## src/rtl/booth_mult_arbiter.sv

```systemverilog
// booth_mult_arbiter
// Two-requester round-robin front end for a shared 8x8 sequential Booth core.
// A grant is decided in IDLE, announced with a one-cycle registered reqX_ready
// pulse, and then the core is sequenced LOAD -> (OPERATE, SHIFT) x ITERATIONS
// -> CAPTURE -> RESPOND. The captured product is held in RESPOND until the
// owning requester consumes it with rsp_ready.
module booth_mult_arbiter #(
    parameter int ITERATIONS = 8
) (
    input  logic        clk,
    input  logic        Reset,

    input  logic        req0_valid,
    input  logic [7:0]  req0_m,
    input  logic [7:0]  req0_n,
    output logic        req0_ready,

    input  logic        req1_valid,
    input  logic [7:0]  req1_m,
    input  logic [7:0]  req1_n,
    output logic        req1_ready,

    output logic        rsp0_valid,
    output logic        rsp1_valid,
    input  logic        rsp_ready,
    output logic [16:0] rsp_product,

    output logic [7:0]  mul_m,
    output logic [7:0]  mul_n,
    output logic        mul_load,
    output logic        mul_operate,
    output logic        mul_shift,
    output logic        mul_reset,
    input  logic [16:0] mul_product,

    output logic        busy,
    output logic        grant_id
);

    typedef enum logic [2:0] {
        IDLE,
        LOAD,
        OPERATE,
        SHIFT,
        CAPTURE,
        RESPOND
    } state_t;

    state_t      state;
    state_t      next_state;

    logic [3:0]  count;
    logic [3:0]  count_inc;
    logic        last_grant;
    logic        rst_q1;
    logic        rst_q2;

    logic        grant_pending;
    logic        take_grant;
    logic        win;

    logic        load_d;
    logic        operate_d;
    logic        shift_d;
    logic        busy_d;
    logic        rsp0_d;
    logic        rsp1_d;

    // A decision has been made and its ready pulse is on the wire this cycle.
    assign grant_pending = req0_ready | req1_ready;
    // Grants are taken only from a quiet IDLE with the core out of reset.
    assign take_grant    = (state == IDLE) && !grant_pending && !mul_reset
                           && (req0_valid || req1_valid);
    assign count_inc     = count + 4'd1;
    // The core reset covers every cycle Reset was sampled high plus one more.
    assign mul_reset     = rst_q1 | rst_q2;

    // Round-robin pick: a lone requester always wins, a tie goes to the other one.
    always_comb begin
        win = (req0_valid && req1_valid) ? ~last_grant : req1_valid;
    end

    // Stretch the sampled reset by one cycle for the core.
    // NOTE: this pipeline deliberately has no reset branch; it is the reset history itself.
    always_ff @(posedge clk) begin
        rst_q1 <= Reset;
        rst_q2 <= rst_q1;
    end

    // State register and registered Moore outputs.
    // NOTE: every flop here uses <= so all registers see pre-edge values of each other.
    always_ff @(posedge clk) begin
        if (Reset) begin
            state       <= IDLE;
            mul_load    <= 1'b0;
            mul_operate <= 1'b0;
            mul_shift   <= 1'b0;
            busy        <= 1'b0;
            rsp0_valid  <= 1'b0;
            rsp1_valid  <= 1'b0;
        end else begin
            state       <= next_state;
            mul_load    <= load_d;
            mul_operate <= operate_d;
            mul_shift   <= shift_d;
            busy        <= busy_d;
            rsp0_valid  <= rsp0_d;
            rsp1_valid  <= rsp1_d;
        end
    end

    // Next-state logic for the job sequence.
    // NOTE: next_state defaults to state first so no path leaves it unassigned (no latch).
    always_comb begin
        next_state = state;
        case (state)
            IDLE:    if (grant_pending) next_state = LOAD;
            LOAD:    next_state = OPERATE;
            OPERATE: next_state = SHIFT;
            SHIFT:   next_state = (count_inc < 4'(ITERATIONS)) ? OPERATE : CAPTURE;
            CAPTURE: next_state = RESPOND;
            RESPOND: if (rsp_ready) next_state = IDLE;
            default: next_state = IDLE;
        endcase
    end

    // Output decode from the upcoming state so strobes line up with their state.
    always_comb begin
        load_d    = (next_state == LOAD);
        operate_d = (next_state == OPERATE);
        shift_d   = (next_state == SHIFT);
        busy_d    = (next_state != IDLE);
        rsp0_d    = (next_state == RESPOND) && !grant_id;
        rsp1_d    = (next_state == RESPOND) &&  grant_id;
    end

    // Grant bookkeeping, operand latch, iteration counter and result capture.
    always_ff @(posedge clk) begin
        if (Reset) begin
            req0_ready  <= 1'b0;
            req1_ready  <= 1'b0;
            grant_id    <= 1'b0;
            last_grant  <= 1'b1;
            mul_m       <= '0;
            mul_n       <= '0;
            count       <= '0;
            rsp_product <= '0;
        end else begin
            req0_ready <= 1'b0;
            req1_ready <= 1'b0;
            case (state)
                IDLE: begin
                    count <= '0;
                    if (take_grant) begin
                        grant_id   <= win;
                        last_grant <= win;
                        mul_m      <= win ? req1_m : req0_m;
                        mul_n      <= win ? req1_n : req0_n;
                        req0_ready <= ~win;
                        req1_ready <= win;
                    end
                end
                SHIFT:   count <= count_inc;
                CAPTURE: rsp_product <= mul_product;
                default: ;
            endcase
        end
    end

endmodule

```

## config.mk

```make
export PLATFORM = ihp-sg13g2
export DESIGN_NAME = booth_mult_arbiter
export DESIGN_NICKNAME = d
export VERILOG_FILES = /design/src/rtl/booth_mult_arbiter.sv
export SDC_FILE = /design/constraint.sdc
export NUM_CORES = 1
export LEC_CHECK = 0
export BUFFER_PORTS_ARGS = -buffer_cell sg13g2_buf_2
export CAP_MARGIN = 20
export CELL_PAD_IN_SITES_DETAIL_PLACEMENT = 1
export CELL_PAD_IN_SITES_GLOBAL_PLACEMENT = 1
export CORE_MARGIN = 24
export CORE_UTILIZATION = 36
export CTS_CLUSTER_SIZE = 6
export DETAILED_ROUTE_END_ITERATION = 8
export PLACE_DENSITY = 0.78
export SYNTH_ARGS = -nofsm -noshare
export SYNTH_HDL_FRONTEND = slang
export SYNTH_SLANG_ARGS = --single-unit
export TNS_END_PERCENT = 5
```

## constraint.sdc

```tcl
create_clock -name clk -period 0.9 [get_ports clk]
set_input_delay 0 -clock clk [delete_from_list [all_inputs] [get_ports clk]]
set_output_delay 0 -clock clk [all_outputs]
set_load 0.005 [all_outputs]
```

==> impl_metrics.yaml, run 1 <==
cts:
  cts_buffers: 9
  clkLatencyLatePin_ps: 240
  ctsHtreeMaxLevel: 3
  cts-root-buf: "buf_4"
  clockBufferDepth: 2
  cts_sinks: 52
  clk_pin_slew_ps: 50
  cts_tree: "built"
synthesis:
  synthesis.area_mm2: 0.00461
  ys_seq_area_share_pct: 55.3
  postSynthCellCount: 274
  yosys.cell_types.count: 29
  synth.avg_cell_area_um2: 16.8
  ys_seq_elements: 52
  ys_warn_count: 1
finish:
  fill_cells: 859
  mostFrequentLayoutCell: "buf_2"
  area_delta_synth_final_pct: 48.0
  n_antenna_cell: 0
  fin_nets: 543
  drive_above_1_share_pct: 29.7
  multi_input_area_mm2: 0.00189
  regArea_mm2: 0.00256
  final_cell_mix: "buf_2 (109), tiehi (52), dfrbpq_1 (47), o21ai_1 (40), a21oi_1 (38)"
critical_path:
  cpPeakStageDelay_ps: 190
  crit_path_max_fanout: 4
  cp-start-kind: "flop"
  cp_cell_sequence: "nor4_2, o21ai_1, or3_1, buf_2, o21ai_1"
  crit_buf_inv: 1
  arrival_ps: 1050
  crit_top_cell: "o21ai_1"
  path_class: "flop to flop"
  path_delay_family: "simple AND/OR/NAND/NOR gates"
  crit_path_end_kind: "flop"
  slowest_stage: "dfrbpq_2"
  critPathRequiredTime_ps: 1000
pwr:
  switchingPower_uw: 774
  power_density_mw_per_mm2: 679
  comb_power_share_pct: 11.4
  swShare_pct: 16.7
  clkPwrFrac_pct: 19.3
  power_frac_seq_pct: 69.3
  power.total_uw: 4630
  internal-power_uw: 3860
  cellLeakagePower_uw: 0.341
  vdd_drop_max_mv: 8.84
timing:
  post-route-period-util_pct: 105
  clock_skew_ps: 5.80
  postLayoutSetupSlackWorst_ps: -45.7
  drv_fanout: 0
  fin_crit_ps: 946
  relSlewSlack_pct: 93.3
  setup_tns_ps: -363
  fmax_ghz: 1.06
  finalHoldViolations: 0
  tightest_slew_ps: 167
  drv_slew: 0
  rsz0062_at_grt: "true"
  setup_viol: 19
die:
  ioPinCount: 97
  rows: 29
  nWellTaps: 0
  die-area_mm2: 0.0260
  start_util_pct: 37.3
  fp.dieH_um: 161
  coreArea_mm2: 0.0124
  chipWidth_um: 161
routing:
  wl_metal4_um: 126
  antenna_left: 0
  vias: 2510
  wl_metal3_mm: 5.28
  top_layer_used: "Metal4"
  post_drt_via_cell_ratio: 5.11
  drc: 0
  drt-metal2-wl_mm: 6.72
  firstDrtPassIters: 4
  wl_mm: 12.1
  wire_per_inst_um: 24.7
  drt_iter0_drc: 145
run_status:
  run_status: "finished with violations"
  failed_checks: "negative setup slack"
run:
  drv_cap: 0
placed_design:
  gp_congestion: 0.540
  io_buffers: 96
  place_hpwl_mm: 9.50
hold_path:
  hp-class: "input pin to flop"
global_route:
  grtUsageTotal_pct: 6.32
  grt_first_pass_wirelength_mm: 18.3
  grt_max_degree: 9
  grt_overflow: 0
  grt_antenna_before_repair: 0
  grt_pass1_vias: 2702
-- repair_timing --
item	4_1_cts	5_1_grt
pin swaps	4	11
resized for setup	5	13
hold buffers	30	2
setup endpoints to repair	38	46
setup buffers	0	2
cloned	0	0
endpoints found under the hold margin	30	2
-- worst paths after layout --
path                            startpoint         end  slack, ps  cells past startpoint
worst max register to register  req0_ready    mul_n[2]        -50                      5
worst max-delay path            req0_ready    mul_n[2]        -50                      5
worst min register to register    grant_id  rsp0_valid        280                      1
worst min-delay path             req0_n[2]    mul_n[2]         20                      3
-- sequential cells by signal (all words and copies together), names as in the netlist, 3 cells and up --
signal       flops
count            4
state            3
rsp_product     17
mul_m            8
mul_n            8
-- layout make-up --
cell class / instances / area share [%]
clock inverter: 4 / 0.319
clock buffer: 9 / 1.92
sequential: 52 / 37.5
tie: 52 / 5.53
timing repair buffer: 174 / 26.9
multi-input combinational: 198 / 27.7
inverter: 2 / 0.160
-- power groups by stage --
stage          Clock (uW)  Combinational, uW  Sequential (uW)
2_1_floorplan           0                214             3250
3_3_place_gp            0                411             3250
3_5_place_dp            0                421             3260
4_1_cts               923                503             3210
5_1_grt              1020                583             3210
6_report              894                527             3210
-- logic make-up (layout without fill, tap and decap cells) --
family | after synthesis | in the layout | share of synthesized area, %
simple gates | 114 | 114 | 22.9
compound gates | 83 | 83 | 16.7
flops | 52 | 52 | 55.3
buf+inv | 23 | 189 | 4.65
other cells | 1 | 52 | 0.158
xor+xnor | 1 | 1 | 0.315
-- routing by layer --
layer / GRT usage [%] / vias to the layer above
Metal5: 0 / -
Metal4: 0.0347 / 0
Metal3: 9.67 / 25
Metal2: 16.3 / 1123
Metal1: - / 1362
-- stage by stage --
stage                     hold slack, ps  cell area, um2  util, %  std cells  setup WS, ps
after floorplan                     32.2            4990        -        325          3.35
after global placement               171            6040     48.8        444         -3.13
after detailed placement             178            6040     48.8        444         -53.7
after CTS                           1.49            6700     54.2        487         -63.2
after global routing                2.89            6820     55.1        491          -108
final                               16.9            6820     55.1        491         -45.7
-- tightest hold or removal path, delay by kind of cell --
family | cells | cell delay, ps
AOI/OAI and AO/OA | 2 | 160
buffers and inverters | 1 | 60
-- Yosys cell counts, drive strengths merged --
cell | count | area, um2
nand3b | 1 | 12.7
nand3 | 2 | 18.1
nor3 | 6 | 54.4
o21ai | 40 | 363
or3 | 2 | 25.4
tiehi | 1 | 7.26
nor2 | 9 | 68.9
nor4 | 4 | 54.4
buf | 21 | 203
inv | 2 | 10.9
xnor2 | 1 | 14.5
and2 | 4 | 36.3
nand2b | 5 | 45.4
a221oi | 1 | 14.5
dfrbpq | 52 | 2550
nand2 | 40 | 305
a21oi | 38 | 345
and3 | 17 | 216
nor2b | 21 | 191
or2 | 3 | 27.2
a21o | 2 | 25.4
a22oi | 2 | 21.7
Note: power is estimated with default switching activity, not from simulation.
==> run 2, diff against run 1 <==
--- a/config.mk
+++ b/config.mk
@@ -7,10 +7,8 @@
 export LEC_CHECK = 0
 export BUFFER_PORTS_ARGS = -buffer_cell sg13g2_buf_2
 export CAP_MARGIN = 20
-export CELL_PAD_IN_SITES_DETAIL_PLACEMENT = 1
-export CELL_PAD_IN_SITES_GLOBAL_PLACEMENT = 1
 export CORE_MARGIN = 24
-export CORE_UTILIZATION = 36
+export CORE_UTILIZATION = 46
 export CTS_CLUSTER_SIZE = 6
 export DETAILED_ROUTE_END_ITERATION = 8
 export PLACE_DENSITY = 0.78
==> run 2 against run 1 <==
  * The run still ends with negative setup slack unresolved
  * Power grew 0.46%
  * Maximum frequency down 9.5%
  * Sequential power about the same
  * Largest power group unchanged
  * Routed wire length is 5.5% lower
  * Global-route usage grew 0.82 points
  * Setup slack lost 99 ps
  * Register-to-register slack lost 99 ps
  * Cell area down 0.37%
  * Critical path type unchanged
  * Final cell count up 0.20%
  * Sequential share of layout area is 0.17 points higher
==> impl_metrics.yaml, run 2 (synthesis results as in run 1) <==
run_status:
  run_status: "finished with violations"
  failed_checks: "negative setup slack"
critical_path:
  arrival_ps: 1140
  path_class: "flop to flop"
  crit_top_cell: "o21ai_1"
  cp_cell_sequence: "nor4_2, o21ai_1, or3_1, buf_2, o21ai_1"
  worstRegToRegCells: 5
  regToRegEndpoint: "mul_n[2]"
  critPathRequiredTime_ps: 990
  cpPeakStageDelay_ps: 200
  reg2reg_from: "rst_q2"
  crit_path_end_kind: "flop"
  crit_path_max_fanout: 5
  timing.reg2reg.setup_slack_ps: -140
  cp-start-kind: "flop"
  slowest_stage: "or3_1"
timing:
  tightest_slew_ps: 223
  setup_viol: 20
  setup_tns_ps: -1890
  fmax_ghz: 0.957
  clock_skew_ps: 4.08
  drv_fanout: 0
  rsz0062_at_grt: "true"
  fin_crit_ps: 1040
  postLayoutSetupSlackWorst_ps: -145
  post-route-period-util_pct: 116
  finalHoldViolations: 0
  relSlewSlack_pct: 91.1
  drv_slew: 0
global_route:
  grtUsageTotal_pct: 7.14
  grt_overflow: 0
  grt_first_pass_wirelength_mm: 17.6
  grt_pass1_vias: 2644
  grt_max_degree: 9
  grt_antenna_before_repair: 0
finish:
  drive_above_1_share_pct: 27.6
  n_antenna_cell: 0
  final_cell_mix: "buf_2 (104), tiehi (52), dfrbpq_1 (46), o21ai_1 (40), a21oi_1 (38)"
  largest_register_ffs: 17
  area_delta_synth_final_pct: 47.5
  fin_nets: 541
  top_regs: "rsp_product x17, mul_m x8, mul_n x8"
  mostFrequentLayoutCell: "buf_2"
  max_flop_register: "rsp_product"
die:
  nWellTaps: 0
  chipWidth_um: 148
  fp.dieH_um: 148
  die-area_mm2: 0.0219
  start_util_pct: 48.8
  rows: 25
  ioPinCount: 97
  coreArea_mm2: 0.00943
cts:
  clockBufferDepth: 2
  cts_tree: "built"
  cts_sinks: 52
  clk_pin_slew_ps: 50
  clkLatencyLatePin_ps: 230
  cts-root-buf: "buf_4"
  ctsHtreeMaxLevel: 3
  cts_buffers: 9
pwr:
  vdd_drop_max_mv: 14.2
  power_density_mw_per_mm2: 685
  cellLeakagePower_uw: 0.212
hold_path:
  min_from: "req1_n[0]"
  hold_depth: 4
  hp-class: "input pin to flop"
  min_to: "mul_n[0]"
placed_design:
  place_hpwl_mm: 8.66
  gp_congestion: 0.548
  io_buffers: 96
  post-place-ws_ps: -85.1
routing:
  wire_per_inst_um: 23.3
  wl_mm: 11.5
  post_drt_via_cell_ratio: 5.06
  drc: 0
  vias: 2491
  firstDrtPassIters: 4
  drt_iter0_drc: 191
  antenna_left: 0
run:
  drv_cap: 0
-- run 2: cell count changes in the layout (fill, tap and decap cells not counted), moves of 2 or more --
cell / before / now
nor3_2: 2 / 0
buf_8: 1 / 4
buf_4: 18 / 13
buf_2: 109 / 104
nor4_1: 0 / 3
buf_1: 23 / 30
nor3_1: 4 / 6
nor4_2: 4 / 1
-- run 2: critical path: cells and delay by family (launching register included) --
kind                   cells  cell delay [ps]
flip-flops                 1              190
buffers and inverters      1              120
AO/OA/AOI/OAI              2              210
AND/OR/NAND/NOR            2              380
-- run 2: report_power, final --
group | switching, uW | internal [uW]
clock | 506 | 420
sequential | 21.2 | 3190
combinational | 237 | 276
total | 765 | 3890
-- run 2: worst max path at each step --
stage	slack [ps]	to	from	cells past startpoint
final	-140	mul_n[2]	rst_q2	5
after detailed placement	-90	mul_n[2]	rst_q2	5
after floorplan	3	mul_m[0]	state[0]	6
after global placement	-30	mul_n[7]	rst_q2	5
after CTS	-100	mul_m[5]	rst_q2	5
after global routing	-210	mul_n[2]	rst_q2	5
-- run 2: what timing repair did --
| action | CTS | global route |
|---|---|---|
| setup endpoints to repair | 38 | 45 |
| hold buffers | 32 | 1 |
| setup buffers | 0 | 1 |
| pin swaps | 3 | 1 |
| gates resized for setup | 7 | 9 |
| endpoints found under the hold margin | 32 | 1 |
-- run 2: metal layers --
| layer | routed length (um) | global-route usage [%] |
|---|---|---|
| Metal3 | 4870 | 10.5 |
| Metal4 | 229 | 0 |
| Metal2 | 6360 | 19.1 |
| Metal5 | 0 | 0 |
-- run 2: cell type report --
| type | count | area, um2 |
|---|---|---|
| multi-input combinational | 198 | 1840 |
| sequential | 52 | 2560 |
| inverter | 2 | 12.7 |
| clock inverter | 4 | 21.8 |
| tie | 52 | 377 |
| timing repair buffer | 172 | 1830 |
| fill | 442 | 2640 |
| clock buffer | 12 | 152 |
-- run 2: stage by stage --
stage	hold WS, ps	utilization, %	cells	total power, uW	area (um2)
after floorplan	32.2	-	325	3470	4990
after global placement	171	63.7	442	3650	6010
after detailed placement	179	63.7	442	3660	6010
after CTS	1.32	71.4	490	4650	6740
after global routing	18.7	72.0	492	4810	6790
final	34.1	72.0	492	4650	6790
==> run 3, diff against run 2 <==
--- a/config.mk
+++ b/config.mk
@@ -7,11 +7,13 @@
 export LEC_CHECK = 0
 export BUFFER_PORTS_ARGS = -buffer_cell sg13g2_buf_2
 export CAP_MARGIN = 20
+export CELL_PAD_IN_SITES_DETAIL_PLACEMENT = 1
+export CELL_PAD_IN_SITES_GLOBAL_PLACEMENT = 1
 export CORE_MARGIN = 24
-export CORE_UTILIZATION = 46
+export CORE_UTILIZATION = 39
 export CTS_CLUSTER_SIZE = 6
 export DETAILED_ROUTE_END_ITERATION = 8
-export PLACE_DENSITY = 0.78
+export PLACE_DENSITY = 0.81
 export SYNTH_ARGS = -nofsm -noshare
 export SYNTH_HDL_FRONTEND = slang
 export SYNTH_SLANG_ARGS = --single-unit
==> constraint.sdc (replaced) <==
create_clock -name clk -period 1.1 [get_ports clk]
set_input_delay 0 -clock clk [delete_from_list [all_inputs] [get_ports clk]]
set_output_delay 0 -clock clk [all_outputs]
set_load 0.005 [all_outputs]
==> run 3 against run 2 <==
  * The run now ends clean
  * First-iteration DRC count shrank 4.2%
  * Maximum frequency fell by 0.68%
  * Critical path depth unchanged
  * Critical path type unchanged
==> impl_metrics.yaml, run 3 (synthesis results as in run 1) <==
finish:
  mostFrequentLayoutCell: "buf_2"
  largest_register_ffs: 17
  fill_cells: 776
  n_antenna_cell: 0
  area_delta_synth_final_pct: 44.4
  top_regs: "rsp_product x17, mul_m x8, mul_n x8"
  final_cell_mix: "buf_2 (104), dfrbpq_1 (52), tiehi (52), o21ai_1 (40), a21oi_1 (38)"
  max_flop_register: "rsp_product"
  fin_nets: 535
  drive_above_1_share_pct: 25.3
  post-route-util_pct: 57.9
run:
  drv_cap: 0
die:
  chipWidth_um: 157
  nWellTaps: 0
  ioPinCount: 97
  fp.dieH_um: 157
  start_util_pct: 40.1
  coreArea_mm2: 0.0115
  die-area_mm2: 0.0246
  rows: 28
routing:
  wl_metal3_mm: 5.07
  wire_per_inst_um: 25.2
  drt_iter0_drc: 183
  wl_mm: 12.2
  wl_metal4_um: 224
  firstDrtPassIters: 4
  vias: 2468
  drc: 0
  antenna_left: 0
  drt-metal2-wl_mm: 6.87
  post_drt_via_cell_ratio: 5.11
placed_design:
  io_buffers: 96
  place_hpwl_mm: 9.30
  gp_congestion: 0.534
timing:
  setup_viol: 0
  relSlewSlack_pct: 91.3
  hold_slack_ps: 20.6
  setup_tns_ps: 0
  drv_slew: 0
  fin_crit_ps: 1050
  drv_fanout: 0
  rsz0062_at_grt: "true"
  tightest_slew_ps: 219
  clock_skew_ps: 6.93
  fmax_ghz: 0.951
  post-route-period-util_pct: 95.6
  finalHoldViolations: 0
cts:
  clockBufferDepth: 2
  clkLatencyLatePin_ps: 230
  clk_pin_slew_ps: 50
  cts-root-buf: "buf_4"
  cts_buffers: 9
  cts_sinks: 52
  cts_tree: "built"
  ctsHtreeMaxLevel: 3
global_route:
  grt_antenna_before_repair: 0
  grtUsageTotal_pct: 6.96
  grt_overflow: 0
  grt_first_pass_wirelength_mm: 18.9
  grt_pass1_vias: 2693
  grt_max_degree: 9
critical_path:
  crit_path_end_kind: "flop"
  cp_cell_sequence: "nor4_2, o21ai_1, or3_1, buf_2, o21ai_1"
  slowest_stage: "dfrbpq_1"
  crit_top_cell: "o21ai_1"
  crit_start: "req1_ready"
  reg2reg_from: "req1_ready"
  cpPeakStageDelay_ps: 220
  critPathRequiredTime_ps: 1200
  path_class: "flop to flop"
  crit_path_max_fanout: 8
  cp-start-kind: "flop"
  arrival_ps: 1150
pwr:
  power_density_mw_per_mm2: 564
  cellLeakagePower_uw: 0.296
  vdd_drop_max_mv: 4.61
hold_path:
  min_from: "req1_m[7]"
  hp-class: "input pin to flop"
run_status:
  run_status: "finished, final reports clean"
==> run 3: per-layer routing <==
metal	part of all wire [%]	up-vias	GRT usage, %
Metal2	56	1093	19.0
Metal5	0	-	0
Metal1	-	1342	-
Metal4	1.8	0	0
Metal3	42	33	9.91
==> run 3: final cells by class <==
cell class,instances,area (um2),share of cell area (%)
Timing Repair Buffer,166,1730,25.9
Multi-Input combinational cell,198,1840,27.6
Sequential cell,52,2550,38.3
Inverter,2,10.9,0.164
Clock inverter,4,21.8,0.327
Tie cell,52,377,5.67
Clock buffer,9,131,1.96
==> run 3: path summary, 6_finish.rpt <==
| check | slack [ps] | cells after the start | endpoint |
|---|---|---|---|
| worst max-delay path | 50 | 5 | mul_n[2] |
| worst min-delay path | 20 | 4 | mul_m[7] |
| worst min register to register | 230 | 0 | rst_q2 |
| worst max register to register | 50 | 5 | mul_n[2] |
==> run 3: report_power, final <==
group          internal (uW)  total (uW)  switching, uW
logic                    219         415            195
registers               2610        2630           20.2
clock network            312         709            396
==> run 3: critical path: cells and delay by family (launching register included) <==
family,cells,cell delay (ps)
AOI/OAI and AO/OA,2,210
buffers and inverters,1,150
DFF,1,220
and+or+nand+nor,2,350
==> run 3: what timing repair did <==
| item | CTS | global route |
|---|---|---|
| setup buffers | 0 | 1 |
| gates resized for setup | 1 | 7 |
| hold endpoints to repair | 35 | 1 |
| endpoints found under the setup margin | 8 | 23 |
| hold buffers | 34 | 1 |
| pin swaps | 0 | 1 |
==> run 3: through the flow <==
stage | setup WS (ps) | cells | area [um2] | total power, uW
2_1_floorplan | 178 | 325 | 4980 | 2830
3_3_place_gp | 76.8 | 434 | 5900 | 2980
3_5_place_dp | -13.3 | 434 | 5900 | 2990
4_1_cts | 12.3 | 481 | 6610 | 3770
5_1_grt | -29.9 | 483 | 6650 | 3910
6_report | 48.0 | 483 | 6650 | 3750
